[src/rtl/uart_stream_gen.sv]
// uart_stream_gen
//   Byte-stream generator feeding a uart_send-style transmitter. It emits
//   ASCII ramps (saturating or wrapping), a constant byte, or LFSR bytes.
//   Output comes in finite bursts or as a continuous stream. An optional
//   idle gap follows each byte, and a watchdog covers the transmitter
//   handshake.
//
// Ports
//   CLK         in   1       clock
//   RST         in   1       synchronous, active-high reset
//   EN          in   1       start/continue request (level)
//   MODE        in   2       0 ramp-hold, 1 ramp-wrap, 2 const, 3 LFSR
//   BURST_LEN   in   CNT_W   bytes per burst, 0 = continuous while EN=1
//   TX_IDLE     in   1       transmitter idle
//   TX_DATA     out  DATA_W  byte presented to the transmitter
//   TX_VALID    out  1       one-cycle send strobe
//   BUSY        out  1       high whenever a burst is in progress
//   DONE        out  1       one-cycle pulse when a finite burst completes
//   ERR         out  1       sticky handshake timeout flag
//   SENT_COUNT  out  CNT_W   bytes strobed in the current/last burst (saturating)

module uart_stream_gen #(
  parameter int                DATA_W      = 8,
  parameter logic [DATA_W-1:0] START_CHAR  = 8'h30,
  parameter logic [DATA_W-1:0] END_CHAR    = 8'h39,
  parameter int                GAP_CYCLES  = 0,
  parameter int                CNT_W       = 16,
  parameter int                ACK_TIMEOUT = 15
) (
  input  logic              CLK,
  input  logic              RST,
  input  logic              EN,
  input  logic [1:0]        MODE,
  input  logic [CNT_W-1:0]  BURST_LEN,
  input  logic              TX_IDLE,
  output logic [DATA_W-1:0] TX_DATA,
  output logic              TX_VALID,
  output logic              BUSY,
  output logic              DONE,
  output logic              ERR,
  output logic [CNT_W-1:0]  SENT_COUNT
);

  typedef enum logic [2:0] {
    S_IDLE,
    S_ISSUE,
    S_WAIT_LO,
    S_WAIT_HI,
    S_GAP
  } state_t;

  // A zero seed would lock the LFSR at zero, so substitute 1.
  localparam logic [DATA_W-1:0] LFSR_SEED = (START_CHAR == '0) ? DATA_W'(1) : START_CHAR;

  localparam int TMO_W = (ACK_TIMEOUT > 1) ? $clog2(ACK_TIMEOUT) : 1;
  localparam logic [TMO_W-1:0] TMO_LAST = TMO_W'(ACK_TIMEOUT - 1);
  localparam int GAP_W = (GAP_CYCLES > 1) ? $clog2(GAP_CYCLES) : 1;
  localparam logic [GAP_W-1:0] GAP_LAST = GAP_W'((GAP_CYCLES > 0) ? GAP_CYCLES - 1 : 0);

  state_t             state;
  logic [1:0]         mode_q;
  logic [CNT_W-1:0]   burst_len_q;
  logic [TMO_W-1:0]   tmo_cnt;
  logic [GAP_W-1:0]   gap_cnt;

  logic [DATA_W-1:0]  next_byte;
  logic [DATA_W-1:0]  lfsr_next;
  logic               at_boundary;
  logic               burst_done;

  // Taps on bits 5,4,3 with shift-left into bit 0. If the shifted value
  // ever becomes zero, it is reloaded from the seed, so zero is never emitted.
  always_comb begin
    lfsr_next = {TX_DATA[DATA_W-2:0], TX_DATA[5] ^ TX_DATA[4] ^ TX_DATA[3]};
    next_byte = START_CHAR;
    case (mode_q)
      2'd0:    next_byte = (TX_DATA >= END_CHAR) ? TX_DATA : TX_DATA + 1'b1;
      2'd1:    next_byte = (TX_DATA >= END_CHAR) ? START_CHAR : TX_DATA + 1'b1;
      2'd2:    next_byte = START_CHAR;
      default: next_byte = (lfsr_next == '0) ? LFSR_SEED : lfsr_next;
    endcase
  end

  // The byte boundary is the moment the transmitter has gone idle again and
  // any gap has elapsed. With no gap configured, this occurs directly in S_WAIT_HI.
  always_comb begin
    at_boundary = ((state == S_WAIT_HI) && TX_IDLE && (GAP_CYCLES == 0)) ||
                  ((state == S_GAP) && (gap_cnt == GAP_LAST));
    burst_done  = (burst_len_q != '0) && (SENT_COUNT == burst_len_q);
  end

  always_ff @(posedge CLK) begin
    if (RST) begin
      state       <= S_IDLE;
      TX_DATA     <= START_CHAR;
      TX_VALID    <= 1'b0;
      BUSY        <= 1'b0;
      DONE        <= 1'b0;
      ERR         <= 1'b0;
      SENT_COUNT  <= '0;
      mode_q      <= 2'd0;
      burst_len_q <= '0;
      tmo_cnt     <= '0;
      gap_cnt     <= '0;
    end else begin
      TX_VALID <= 1'b0;
      DONE     <= 1'b0;
      if (at_boundary) begin
        if (burst_done) begin
          DONE  <= 1'b1;
          BUSY  <= 1'b0;
          state <= S_IDLE;
        end else if (!EN) begin
          BUSY  <= 1'b0;
          state <= S_IDLE;
        end else begin
          TX_DATA <= next_byte;
          state   <= S_ISSUE;
        end
      end else begin
        case (state)
          S_IDLE: begin
            if (EN) begin
              mode_q      <= MODE;
              burst_len_q <= BURST_LEN;
              TX_DATA     <= (MODE == 2'd3) ? LFSR_SEED : START_CHAR;
              SENT_COUNT  <= '0;
              ERR         <= 1'b0;
              BUSY        <= 1'b1;
              state       <= S_ISSUE;
            end
          end
          S_ISSUE: begin
            if (TX_IDLE) begin
              TX_VALID <= 1'b1;
              if (SENT_COUNT != '1) SENT_COUNT <= SENT_COUNT + 1'b1;
              tmo_cnt  <= '0;
              state    <= S_WAIT_LO;
            end
          end
          S_WAIT_LO: begin
            if (!TX_IDLE) begin
              state <= S_WAIT_HI;
            end else if (tmo_cnt == TMO_LAST) begin
              ERR   <= 1'b1;
              BUSY  <= 1'b0;
              state <= S_IDLE;
            end else begin
              tmo_cnt <= tmo_cnt + 1'b1;
            end
          end
          // Only reached with a nonzero gap; the zero-gap case leaves via at_boundary.
          S_WAIT_HI: begin
            if (TX_IDLE) begin
              gap_cnt <= '0;
              state   <= S_GAP;
            end
          end
          S_GAP: gap_cnt <= gap_cnt + 1'b1;
          default: begin
            BUSY  <= 1'b0;
            state <= S_IDLE;
          end
        endcase
      end
    end
  end

endmodule

[config.mk]
export PLATFORM = ihp-sg13g2
export DESIGN_NAME = uart_stream_gen
export DESIGN_NICKNAME = d
export VERILOG_FILES = /design/src/rtl/uart_stream_gen.sv
export SDC_FILE = /design/constraint.sdc
export NUM_CORES = 1
export LEC_CHECK = 0
export BUFFER_PORTS_ARGS = -buffer_cell sg13g2_buf_1
export CORE_ASPECT_RATIO = 0.8
export CORE_MARGIN = 25
export CORE_UTILIZATION = 45
export DETAILED_ROUTE_END_ITERATION = 12
export PLACE_DENSITY = 0.68
export RECOVER_POWER = 25
export SYNTH_ARGS = -nofsm -noshare
export SYNTH_HDL_FRONTEND = slang
export SYNTH_SLANG_ARGS = --single-unit
[constraint.sdc]
create_clock -name CLK -period 1.6 [get_ports CLK]
set_input_delay 0 -clock CLK [delete_from_list [all_inputs] [get_ports CLK]]
set_output_delay 0 -clock CLK [all_outputs]
set_load 0.02 [all_outputs]
==> impl_results.md, run 1 <==
* Metal2 WL at 6370 um
* Sequential fraction of the synthesis area at 43.0%
* Fill cell count at 776
* Crit path required time at 1720 ps
* Max-fanout violation count at 0
* Status: finished, final reports clean
* WL/cell at 23.3 um
* Slowest library cell on the worst path: dfrbpq_1
* Cell Pwr Density at 397 nW/um^2
* Final HPWL DP at 10400 um
* Vias per cell at 5.74
* Vias at 3207
* Buf/Inv on CP at 1
* YS warnings at 1
* Leading area contributor after synthesis: dfrbpq_1
* Max-Cap Viols at 0
* Critical-path maximum fanout at 6
* Syn Area/Cell at 15.1 um^2
* Setup tns final at 0 ps
* Max clock buf depth at 2
* Critical Path Start Type: flop
* Metal4 routed WL at 376 um
* Cells after Synth at 408
* Initial antenna violation count at 0
* Total Routing Usage GR at 6.37%
* Row count at 27
* Global-route wire length before repair at 20700 um
* Quantity of I/O buffers inserted on ports at 49
* DRC Markers at 0
* Vias in the first global route at 3270
* RSZ-0062 raised after global routing: false
* Critical path capture point type: flop
* Tapcells at 0
* Fmax at 674 MHz
* Switching Power at 626 uW
* Clk pwr share at 17.4%
* Layout Nets at 581
* Skew final at 11.1 ps
* Largest net degree at the start of global routing at 9
* Tot Pwr at 2930 uW
* Multi-input logic area at 3140 um^2
* Worst EP arrival at 1600 ps
* Final wirelength at 13000 um
* Slew Viols, Final at 0
* Pre-Repair DR Iteration Count at 4
* Top layer in use: Metal5
* Die width at 181 um
* Unique masters post-synth at 37
* Crit path max-delay family: simple AND/OR/NAND/NOR gates
* Leakage power at 0.391 uW
* Share of layout cells above drive strength 1 at 6.08%
* Part of the cycle the worst path needs at 92.8%
* Post-placement cell area at 6920 um^2
* H-tree Lvls at 3
* DR WL Metal3 at 6180 um
* Later-pin clock latency in the skew report at 240 ps
* Cell Chain, Critical Path: nand4_1 -> nor4_2 -> and3_2 -> a21o_2 -> buf_1 -> o21ai_1 -> a21oi_2
* Worst hold path class: primary input to flop
* Io pins at 50
* Tmin final at 1480 ps
* Die area at 27900 um^2
* Reg power frac at 66.4%
* Chip Height at 155 um
* Final setup fails at 0
* Area grow syn2layout at 20.0%
* Mapped cell area at 6150 um^2
* Fin area at 7380 um^2
* ANT cells at 0
* CTS root buffer: buf_4
* WS Path Type: flop to flop
* CTS tree: built
* Iter 0 DRT Violations at 163
* Initial core utilization at 46.3%
* Gate power share at 16.2%
* Clock sink total at 54
* CTS Buf Count at 9
* Yosys reg bits at 54
* Delay of the slowest cell on the worst path at 250 ps
* Yosys top cell area share at 43.0%
* Sw Share at 21.4%
* Max_slew headroom at 86.5%
* Total gr overflow at 0
* Routed Antenna Nets at 0
* Register area at 2650 um^2
* Top cells by area, synth: dfrbpq_1, a21oi_1, nand2_1
* Placer Congestion at 0.501
* Int Pwr at 2300 uW
* VDD IR max at 2.94 mV
* Clock-pin slew on the worst setup and hold paths at 50 ps
* Hold Vio Cnt, Final at 0
* Worst slew pin tran at 338 ps
* CORE AREA at 13300 um^2
==> repair_timing <==
| action | 4_1_cts | 5_1_grt |
|---|---|---|
| endpoints found under the setup margin | 0 | 6 |
| hold endpoints to repair | 20 | 0 |
| setup buffers | 0 | 1 |
| hold buffers | 19 | 0 |
| gates resized for setup | 0 | 2 |
==> path summary, 6_finish.rpt <==
path,from,to,slack (ps),depth (start not counted)
worst min register to register,ERR$_SDFFE_PP0P_,ERR$_SDFFE_PP0P_,310,2
worst min-delay path,TX_IDLE,TX_VALID$_SDFF_PP0_,60,3
worst max-delay path,SENT_COUNT[3]$_SDFFE_PP0P_,SENT_COUNT[11]$_SDFFE_PP0P_,120,7
worst max register to register,SENT_COUNT[3]$_SDFFE_PP0P_,SENT_COUNT[11]$_SDFFE_PP0P_,120,7
==> cell families (layout without fill, tap and decap cells) <==
logic type	Yosys count	in the layout	synth area share [%]
and+or+nand+nor	180	180	26.9
DFF	54	54	43.0
AOI/OAI and AO/OA	108	108	17.4
buffers and inverters	38	136	5.75
muxes	7	7	2.10
other	1	54	0.118
xor gates and xnor gates	20	20	4.72
==> state kept, by name, indices dropped and copies added (netlist names) <==
name and count:
state 3, ERR 1, TX_DATA 8, mode_q 2, BUSY 1, tmo_cnt 4
burst_len_q 16, SENT_COUNT 16, gap_cnt 1, TX_VALID 1, DONE 1
==> power groups by stage <==
stage,registers [uW],clock network (uW),logic [uW]
floorplan,1950,0,373
global placement,1970,0,431
detailed placement,1970,0,436
CTS,1940,529,465
global route,1950,588,530
finish,1940,510,474
==> layout make-up <==
cell class              count  share of cell area (%)
repair buffers            109                    13.1
inverters                  16                    1.18
tie cells                  54                    5.31
clock inverters             2                   0.148
multi-input cells         315                    42.6
clock buffers               9                    1.77
flip-flops and latches     54                    35.9
==> synth_stat cells, drive strengths merged <==
cell,number
nor2b,5
nand3,10
nand3b,4
and4,2
a21oi,59
xnor2,20
nor2,29
or3,4
a21o,5
dfrbpq,54
buf,22
o21ai,37
mux2,7
nor3,11
nor4,6
nand2b,3
a22oi,3
nand4,14
or4,1
and2,18
tiehi,1
nand2,63
a221oi,4
inv,16
and3,5
or2,5
==> metrics by stage <==
| stage | setup slack (ps) | hold WS (ps) | std cells | util, % |
|---|---|---|---|---|
| floorplan | 184 | 106 | 461 | - |
| global placement | 115 | 168 | 528 | 52.1 |
| detailed placement | 105 | 173 | 528 | 52.1 |
| CTS | 63.5 | 58.3 | 558 | 55.5 |
| global route | 20.8 | 64.3 | 559 | 55.6 |
| finish | 115 | 57.3 | 559 | 55.6 |
==> placed cells by master (no fill, tap or decap), types with 2 or more instances in the layout <==
master and n:
and4_1 2, nor4_2 6, dfrbpq_1 52, dlygate4sd3_1 19, or3_1 4, inv_1 18
nand3b_1 4, a21oi_1 51, tiehi 54, a221oi_1 4, nand4_1 14, nand2_1 63
dfrbpq_2 2, buf_1 88, nor3_1 9, a21oi_2 8, nor3_2 2, a21o_1 4
xnor2_1 20, and2_1 18, nor2b_1 4, nand3_1 10, buf_4 9, buf_2 2
a22oi_1 3, o21ai_1 37, and3_1 4, nor2_1 28, nand2b_1 3, or2_1 5
mux2_1 6
==> worst min-delay path, cell delays in order <==
cell     delay, ps
buf_1          100
nand2_1        110
nor2_1          50
==> routing by layer <==
metal | global-route usage, % | vias up
Metal5 | 0 | -
Metal4 | 0.145 | 6
Metal3 | 11.0 | 76
Metal2 | 14.7 | 1420
Metal1 | - | 1705
Note: power is estimated with default switching activity, not from simulation.
==> run 2, diff against run 1 <==
--- a/config.mk
+++ b/config.mk
@@ -6,11 +6,11 @@
 export NUM_CORES = 1
 export LEC_CHECK = 0
 export BUFFER_PORTS_ARGS = -buffer_cell sg13g2_buf_1
-export CORE_ASPECT_RATIO = 0.8
+export CORE_ASPECT_RATIO = 1.25
 export CORE_MARGIN = 25
 export CORE_UTILIZATION = 45
 export DETAILED_ROUTE_END_ITERATION = 12
-export PLACE_DENSITY = 0.68
+export PLACE_DENSITY = 0.7
 export RECOVER_POWER = 25
 export SYNTH_ARGS = -nofsm -noshare
 export SYNTH_HDL_FRONTEND = slang
==> constraint.sdc (replaced) <==
create_clock -name CLK -period 1.3 [get_ports CLK]
set_input_delay 0 -clock CLK [delete_from_list [all_inputs] [get_ports CLK]]
set_output_delay 0 -clock CLK [all_outputs]
set_load 0.02 [all_outputs]
==> run 2 against run 1 <==
Against the previous run:
- sequential share of layout area down 1.8 points
- cell area up 6.7%
- largest cell class unchanged
- critical endpoint is now TX_DATA[3]$_SDFFE_PP0P_
- maximum frequency increased by 12%
- the run now ends with negative setup slack unresolved
==> impl_results.md, run 2 (synthesized netlist as in run 1, its figures left out) <==
* Vias in the first global route at 3329
* Vias per cell at 5.57
* Leakage power at 0.372 uW
* Worst r2r src: burst_len_q[13]$_SDFFE_PP0P_
* Max-fanout violation count at 0
* Slowest library cell on the worst path: dfrbpq_2
* Hold Path Sink: ERR$_SDFFE_PP0P_
* Hold depth at 4
* Tapcells at 0
* Placer Congestion at 0.492
* Share of layout cells above drive strength 1 at 11.4%
* Max-Cap Viols at 0
* Die width at 155 um
* CTS Buf Count at 9
* Cell Chain, Critical Path: nor4_2 -> nand4_1 -> and2_1 -> a221oi_1 -> buf_4 -> mux2_1 -> and2_1
* Switching Power at 795 uW
* Terminus of the critical flop-to-flop path: TX_DATA[3]$_SDFFE_PP0P_
* Total Routing Usage GR at 6.67%
* Vias at 3365
* Tmin final at 1330 ps
* Pre-Repair DR Iteration Count at 4
* Worst slew pin tran at 288 ps
* Int Pwr at 2950 uW
* Final wirelength at 13500 um
* Placed insts at 561
* Hold Vio Cnt, Final at 0
* Area grow syn2layout at 28.1%
* Largest net degree at the start of global routing at 9
* Critical-path maximum fanout at 7
* Global-route wire length before repair at 21400 um
* Final setup fails at 7
* Skew final at 10.5 ps
* Post-route insts no fill at 604
* Hold Crit Start: EN
* Failing checks: negative setup slack
* Crit-path most repeated cell: and2_1
* ANT cells at 0
* Place WS at -47.3 ps
* Critical path capture point type: flop
* WL/cell at 22.3 um
* Delay of the slowest cell on the worst path at 210 ps
* VDD IR max at 4.55 mV
* CTS tree: built
* Sw Share at 21.2%
* Row count at 34
* Max_slew headroom at 88.5%
* Fmax at 753 MHz
* CTS root buffer: buf_4
* Gate power share at 18.7%
* WS Path Type: flop to flop
* Die area at 27900 um^2
* R2R Setup Slk at -30 ps
* Clock-pin slew on the worst setup and hold paths at 60 ps
* Total gr overflow at 0
* CORE AREA at 13300 um^2
* Most common cell after layout, fill and taps aside: buf_1
* Layout Nets at 623
* Worst EP arrival at 1450 ps
* Chip Height at 181 um
* Initial antenna violation count at 0
* Routed Antenna Nets at 0
* Worst reg2reg path depth at 7
* Crit path required time at 1430 ps
* Quantity of I/O buffers inserted on ports at 49
* Io pins at 50
* Part of the cycle the worst path needs at 102%
* Max clock buf depth at 2
* Clock sink total at 54
* Status: finished, violations left
* RSZ-0062 raised after global routing: true
* Commonest non-fill, non-tap cells in the layout: buf_1, nand2_1, tiehi
* Worst hold path class: primary input to flop
* DRC Markers at 0
* Final HPWL DP at 10600 um
* Reg power frac at 63.8%
* Later-pin clock latency in the skew report at 240 ps
* Top Registers: SENT_COUNT x16, burst_len_q x16, TX_DATA x8
* Iter 0 DRT Violations at 181
* Slew Viols, Final at 0
* H-tree Lvls at 3
* Initial core utilization at 46.1%
* Setup WS post-layout at -27.9 ps
* Clk pwr share at 17.5%
* Critical Path Start Type: flop
* Cell Pwr Density at 476 nW/um^2
## run 2: cell types whose count changed in the layout (fill, tap and decap cells not counted), sizes merged
cell	before	now
buf	99	144
## run 2: power groups by stage
stage	sequential (uW)	clock (uW)	combinational [uW]
finish	2390	655	701
CTS	2390	682	655
global placement	2420	0	597
floorplan	2410	0	460
global route	2390	741	771
detailed placement	2420	0	607
## run 2: final cells by class
cell class | instances | area [um^2]
fillers | 753 | 5450
repair buffers | 151 | 1380
clock buffers | 12 | 152
flip-flops and latches | 54 | 2680
multi-input cells | 315 | 3170
inverters | 16 | 87.1
clock inverters | 2 | 10.9
tie cells | 54 | 392
## run 2: how the worst max path moves through the flow
stage / from / to / depth (start not counted)
after floorplan: burst_len_q[9]$_SDFFE_PP0P_ / TX_DATA[1]$_SDFFE_PP0P_ / 7
after global placement: burst_len_q[11]$_SDFFE_PP0P_ / TX_DATA[4]$_SDFFE_PP1P_ / 8
after detailed placement: burst_len_q[11]$_SDFFE_PP0P_ / TX_DATA[4]$_SDFFE_PP1P_ / 8
after CTS: burst_len_q[13]$_SDFFE_PP0P_ / TX_DATA[4]$_SDFFE_PP1P_ / 8
after global routing: burst_len_q[4]$_SDFFE_PP0P_ / TX_DATA[2]$_SDFFE_PP0P_ / 9
final: burst_len_q[13]$_SDFFE_PP0P_ / TX_DATA[3]$_SDFFE_PP0P_ / 7
## run 2: routing by layer
metal   track usage, %  routed length (um)
Metal5               0                   0
Metal4          0.0642                 605
Metal3            9.14                5170
Metal2            18.5                7690
## run 2: critical path: cells and delay by family (launching register included)
kind	cells	cell delay, ps
multiplexers	1	170
AND/OR/NAND/NOR	4	530
AO/OA/AOI/OAI	1	130
flip-flops	1	210
buffers and inverters	1	160
## run 2: through the flow
| step | power [uW] | instance area, um^2 | hold slack, ps | setup TNS (ps) | utilization, % |
|---|---|---|---|---|---|
| 2_1_floorplan | 2870 | 6560 | 106 | -3.40 | - |
| 3_3_place_gp | 3010 | 7240 | 169 | -23.4 | 54.3 |
| 3_5_place_dp | 3030 | 7240 | 171 | -123 | 54.3 |
| 4_1_cts | 3720 | 7750 | 62.5 | -128 | 58.1 |
| 5_1_grt | 3910 | 7880 | 65.5 | -1220 | 59.1 |
| 6_report | 3750 | 7880 | 76.7 | -108 | 59.1 |
## run 2: repair_timing
action                                 in CTS  in global routing
setup endpoints to repair                   8                 25
setup buffers                               3                 10
hold buffers                               19                  0
pin swaps                                   1                 21
gates resized for setup                     8                 19
endpoints found under the hold margin      20                  0
==> run 3, diff against run 2 <==
--- a/config.mk
+++ b/config.mk
@@ -10,6 +10,8 @@
 export CORE_MARGIN = 25
 export CORE_UTILIZATION = 45
 export DETAILED_ROUTE_END_ITERATION = 12
+export HOLD_SLACK_MARGIN = 0.12
+export MAX_ROUTING_LAYER = Metal4
 export PLACE_DENSITY = 0.7
 export RECOVER_POWER = 25
 export SYNTH_ARGS = -nofsm -noshare
==> run 3 against run 2 <==
Against the previous run:
- the flow still finishes with violations (negative setup slack)
- die area did not move
- critical path depth rose by 2
- register-to-register slack barely moved
- core utilization rose by 0.52 points
- maximum frequency fell by 0.54%
- sequential share of layout area fell by 0.30 points
- setup slack got worse by 7.2 ps
- clock skew fell by 0.58 ps
- critical path type unchanged
- highest routed layer unchanged
==> impl_results.md, run 3 (synthesized netlist as in run 1, its figures left out) <==
* Max_slew headroom at 88.3%
* Delay of the slowest cell on the worst path at 210 ps
* Worst setup path end: TX_DATA[2]$_SDFFE_PP0P_
* Largest net degree at the start of global routing at 9
* CTS tree: built
* Max clock buf depth at 2
* Die area at 27900 um^2
* Fmax at 749 MHz
* Hold_ws at 174 ps
* Critical Path Start Type: flop
* Crit path required time at 1410 ps
* WS Path Type: flop to flop
* Setup tns final at -151 ps
* Final wirelength at 13600 um
* Final setup fails at 7
* CORE AREA at 13300 um^2
* Die width at 155 um
* VDD IR max at 4.55 mV
* Tapcells at 0
* Later-pin clock latency in the skew report at 240 ps
* Worst EP arrival at 1440 ps
* Slew Viols, Final at 0
* WL/cell at 22.4 um
* CP Launch Point: burst_len_q[4]$_SDFFE_PP0P_
* DR WL Metal3 at 5230 um
* Initial antenna violation count at 0
* Io pins at 50
* Worst slew pin tran at 294 ps
* CTS root buffer: buf_4
* Crit path max-delay family: simple AND/OR/NAND/NOR gates
* Row count at 34
* Placed insts at 561
* Switching Power at 804 uW
* Gate power share at 19.0%
* Multi-input logic area at 3180 um^2
* Cell Chain, Critical Path: buf_8 -> xnor2_1 -> nand4_1 -> nor4_2 -> a221oi_1 -> buf_4 -> buf_2 -> or2_1 -> a21oi_2
* Share of layout cells above drive strength 1 at 12.0%
* Max-Cap Viols at 0
* Routed Antenna Nets at 0
* Status: finished, violations left
* Metal4 routed WL at 618 um
* Global-route wire length before repair at 21500 um
* Int Pwr at 2960 uW
* Total Routing Usage GR at 9.26%
* Commonest non-fill, non-tap cells in the layout: buf_1, nand2_1, tiehi
* Crit path depth at 9
* Terminus of the critical flop-to-flop path: TX_DATA[2]$_SDFFE_PP0P_
* Worst r2r src: burst_len_q[4]$_SDFFE_PP0P_
* Slowest library cell on the worst path: dfrbpq_2
* Register area at 2680 um^2
* Clk pwr share at 17.4%
* Chip Height at 181 um
* Most common cell after layout, fill and taps aside: buf_1
* Clock sink total at 54
* Area grow syn2layout at 29.2%
* ANT cells at 0
* Reg power frac at 63.5%
* Tot Pwr at 3770 uW
* Total gr overflow at 0
* Worst hold path class: primary input to flop
* Hold Vio Cnt, Final at 0
* Fill cell count at 743
* RSZ-0062 raised after global routing: true
* Layout Nets at 626
* Placer Congestion at 0.606
* Critical path capture point type: flop
* R2R Setup Slk at -40 ps
* CTS Buf Count at 9
* Clock-pin slew on the worst setup and hold paths at 60 ps
* Worst reg2reg path depth at 9
* Max-fanout violation count at 0
* H-tree Lvls at 3
* Iter 0 DRT Violations at 218
* Buf/Inv on CP at 3
* Sw Share at 21.3%
* Vias per cell at 5.56
* Top Registers: SENT_COUNT x16, burst_len_q x16, TX_DATA x8
* Metal2 WL at 7760 um
* Post-route insts no fill at 607
* Quantity of I/O buffers inserted on ports at 49
* DRC Markers at 0
* Critical-path maximum fanout at 7
* Pre-Repair DR Iteration Count at 4
* Part of the cycle the worst path needs at 103%
* Final HPWL DP at 10600 um
* Cell Pwr Density at 474 nW/um^2
* Failing checks: negative setup slack
* Vias at 3376
* Setup WS post-layout at -35.1 ps
* Tmin final at 1340 ps
* Leakage power at 0.371 uW
* Initial core utilization at 46.1%
* Vias in the first global route at 3349
* Skew final at 9.93 ps
==> run 3: cell count changes in the layout (fill, tap and decap cells not counted) <==
cell / before / now
nor2_2: 2 / 3
buf_8: 6 / 7
nand2_2: 3 / 4
nand2_1: 60 / 59
dlygate4sd3_1: 19 / 21
a21oi_2: 10 / 11
a21oi_1: 49 / 48
nor2_1: 27 / 26
==> run 3: repair_timing <==
item / 4_1_cts / 5_1_grt
setup endpoints to repair: 8 / 25
endpoints found under the hold margin: 21 / 0
setup buffers: 3 / 11
gates resized for setup: 8 / 23
pin swaps: 1 / 22
hold buffers: 21 / 0
==> run 3: layout make-up <==
cell class,count,share of cell area [%]
Multi-Input combinational cell,315,40.0
Clock buffer,12,1.92
Timing Repair Buffer,154,18.1
Tie cell,54,4.93
Inverter,16,1.10
Clock inverter,2,0.137
Sequential cell,54,33.8
==> run 3: per-stage QoR <==
step	utilization, %	area [um^2]	worst slack (ps)
2_1_floorplan	-	6560	-3.40
3_3_place_gp	54.3	7240	-23.4
3_5_place_dp	54.3	7240	-47.3
4_1_cts	58.4	7780	-31.1
5_1_grt	59.6	7950	-117
6_report	59.6	7950	-35.1
==> run 3: worst min-delay path by stage <==
stage,start,endpoint,slack (ps),cells after the start
global route,TX_IDLE,TX_VALID$_SDFF_PP0_,170,5
floorplan,BURST_LEN[0],burst_len_q[0]$_SDFFE_PP0P_,110,2
CTS,TX_IDLE,state[0]$_SDFFE_PP0P_,150,5
global placement,BURST_LEN[9],burst_len_q[9]$_SDFFE_PP0P_,170,3
finish,TX_IDLE,state[0]$_SDFFE_PP0P_,170,5
detailed placement,BURST_LEN[15],burst_len_q[15]$_SDFFE_PP0P_,170,3
==> run 3: worst register-to-register path: cells and delay by family (launching register included) <==
family / cells / stage delay (ps)
xor+xnor: 1 / 80
flops: 1 / 210
buf+inv: 3 / 280
compound gates: 2 / 180
simple gates: 3 / 450
==> run 3: routing by layer <==
layer | vias up | global-route usage, % | part of all wire, %
Metal1 | 1798 | - | -
Metal4 | 0 | 0.0642 | 4.5
Metal5 | - | - | 0
Metal2 | 1491 | 19.1 | 57
Metal3 | 87 | 8.71 | 38
==> run 3: power by group through the flow <==
| stage | sequential (uW) | combinational (uW) | clock, uW |
|---|---|---|---|
| 6_report | 2390 | 718 | 656 |
| 2_1_floorplan | 2410 | 460 | 0 |
| 3_5_place_dp | 2420 | 607 | 0 |
| 4_1_cts | 2390 | 659 | 682 |
| 3_3_place_gp | 2420 | 597 | 0 |
| 5_1_grt | 2400 | 786 | 741 |
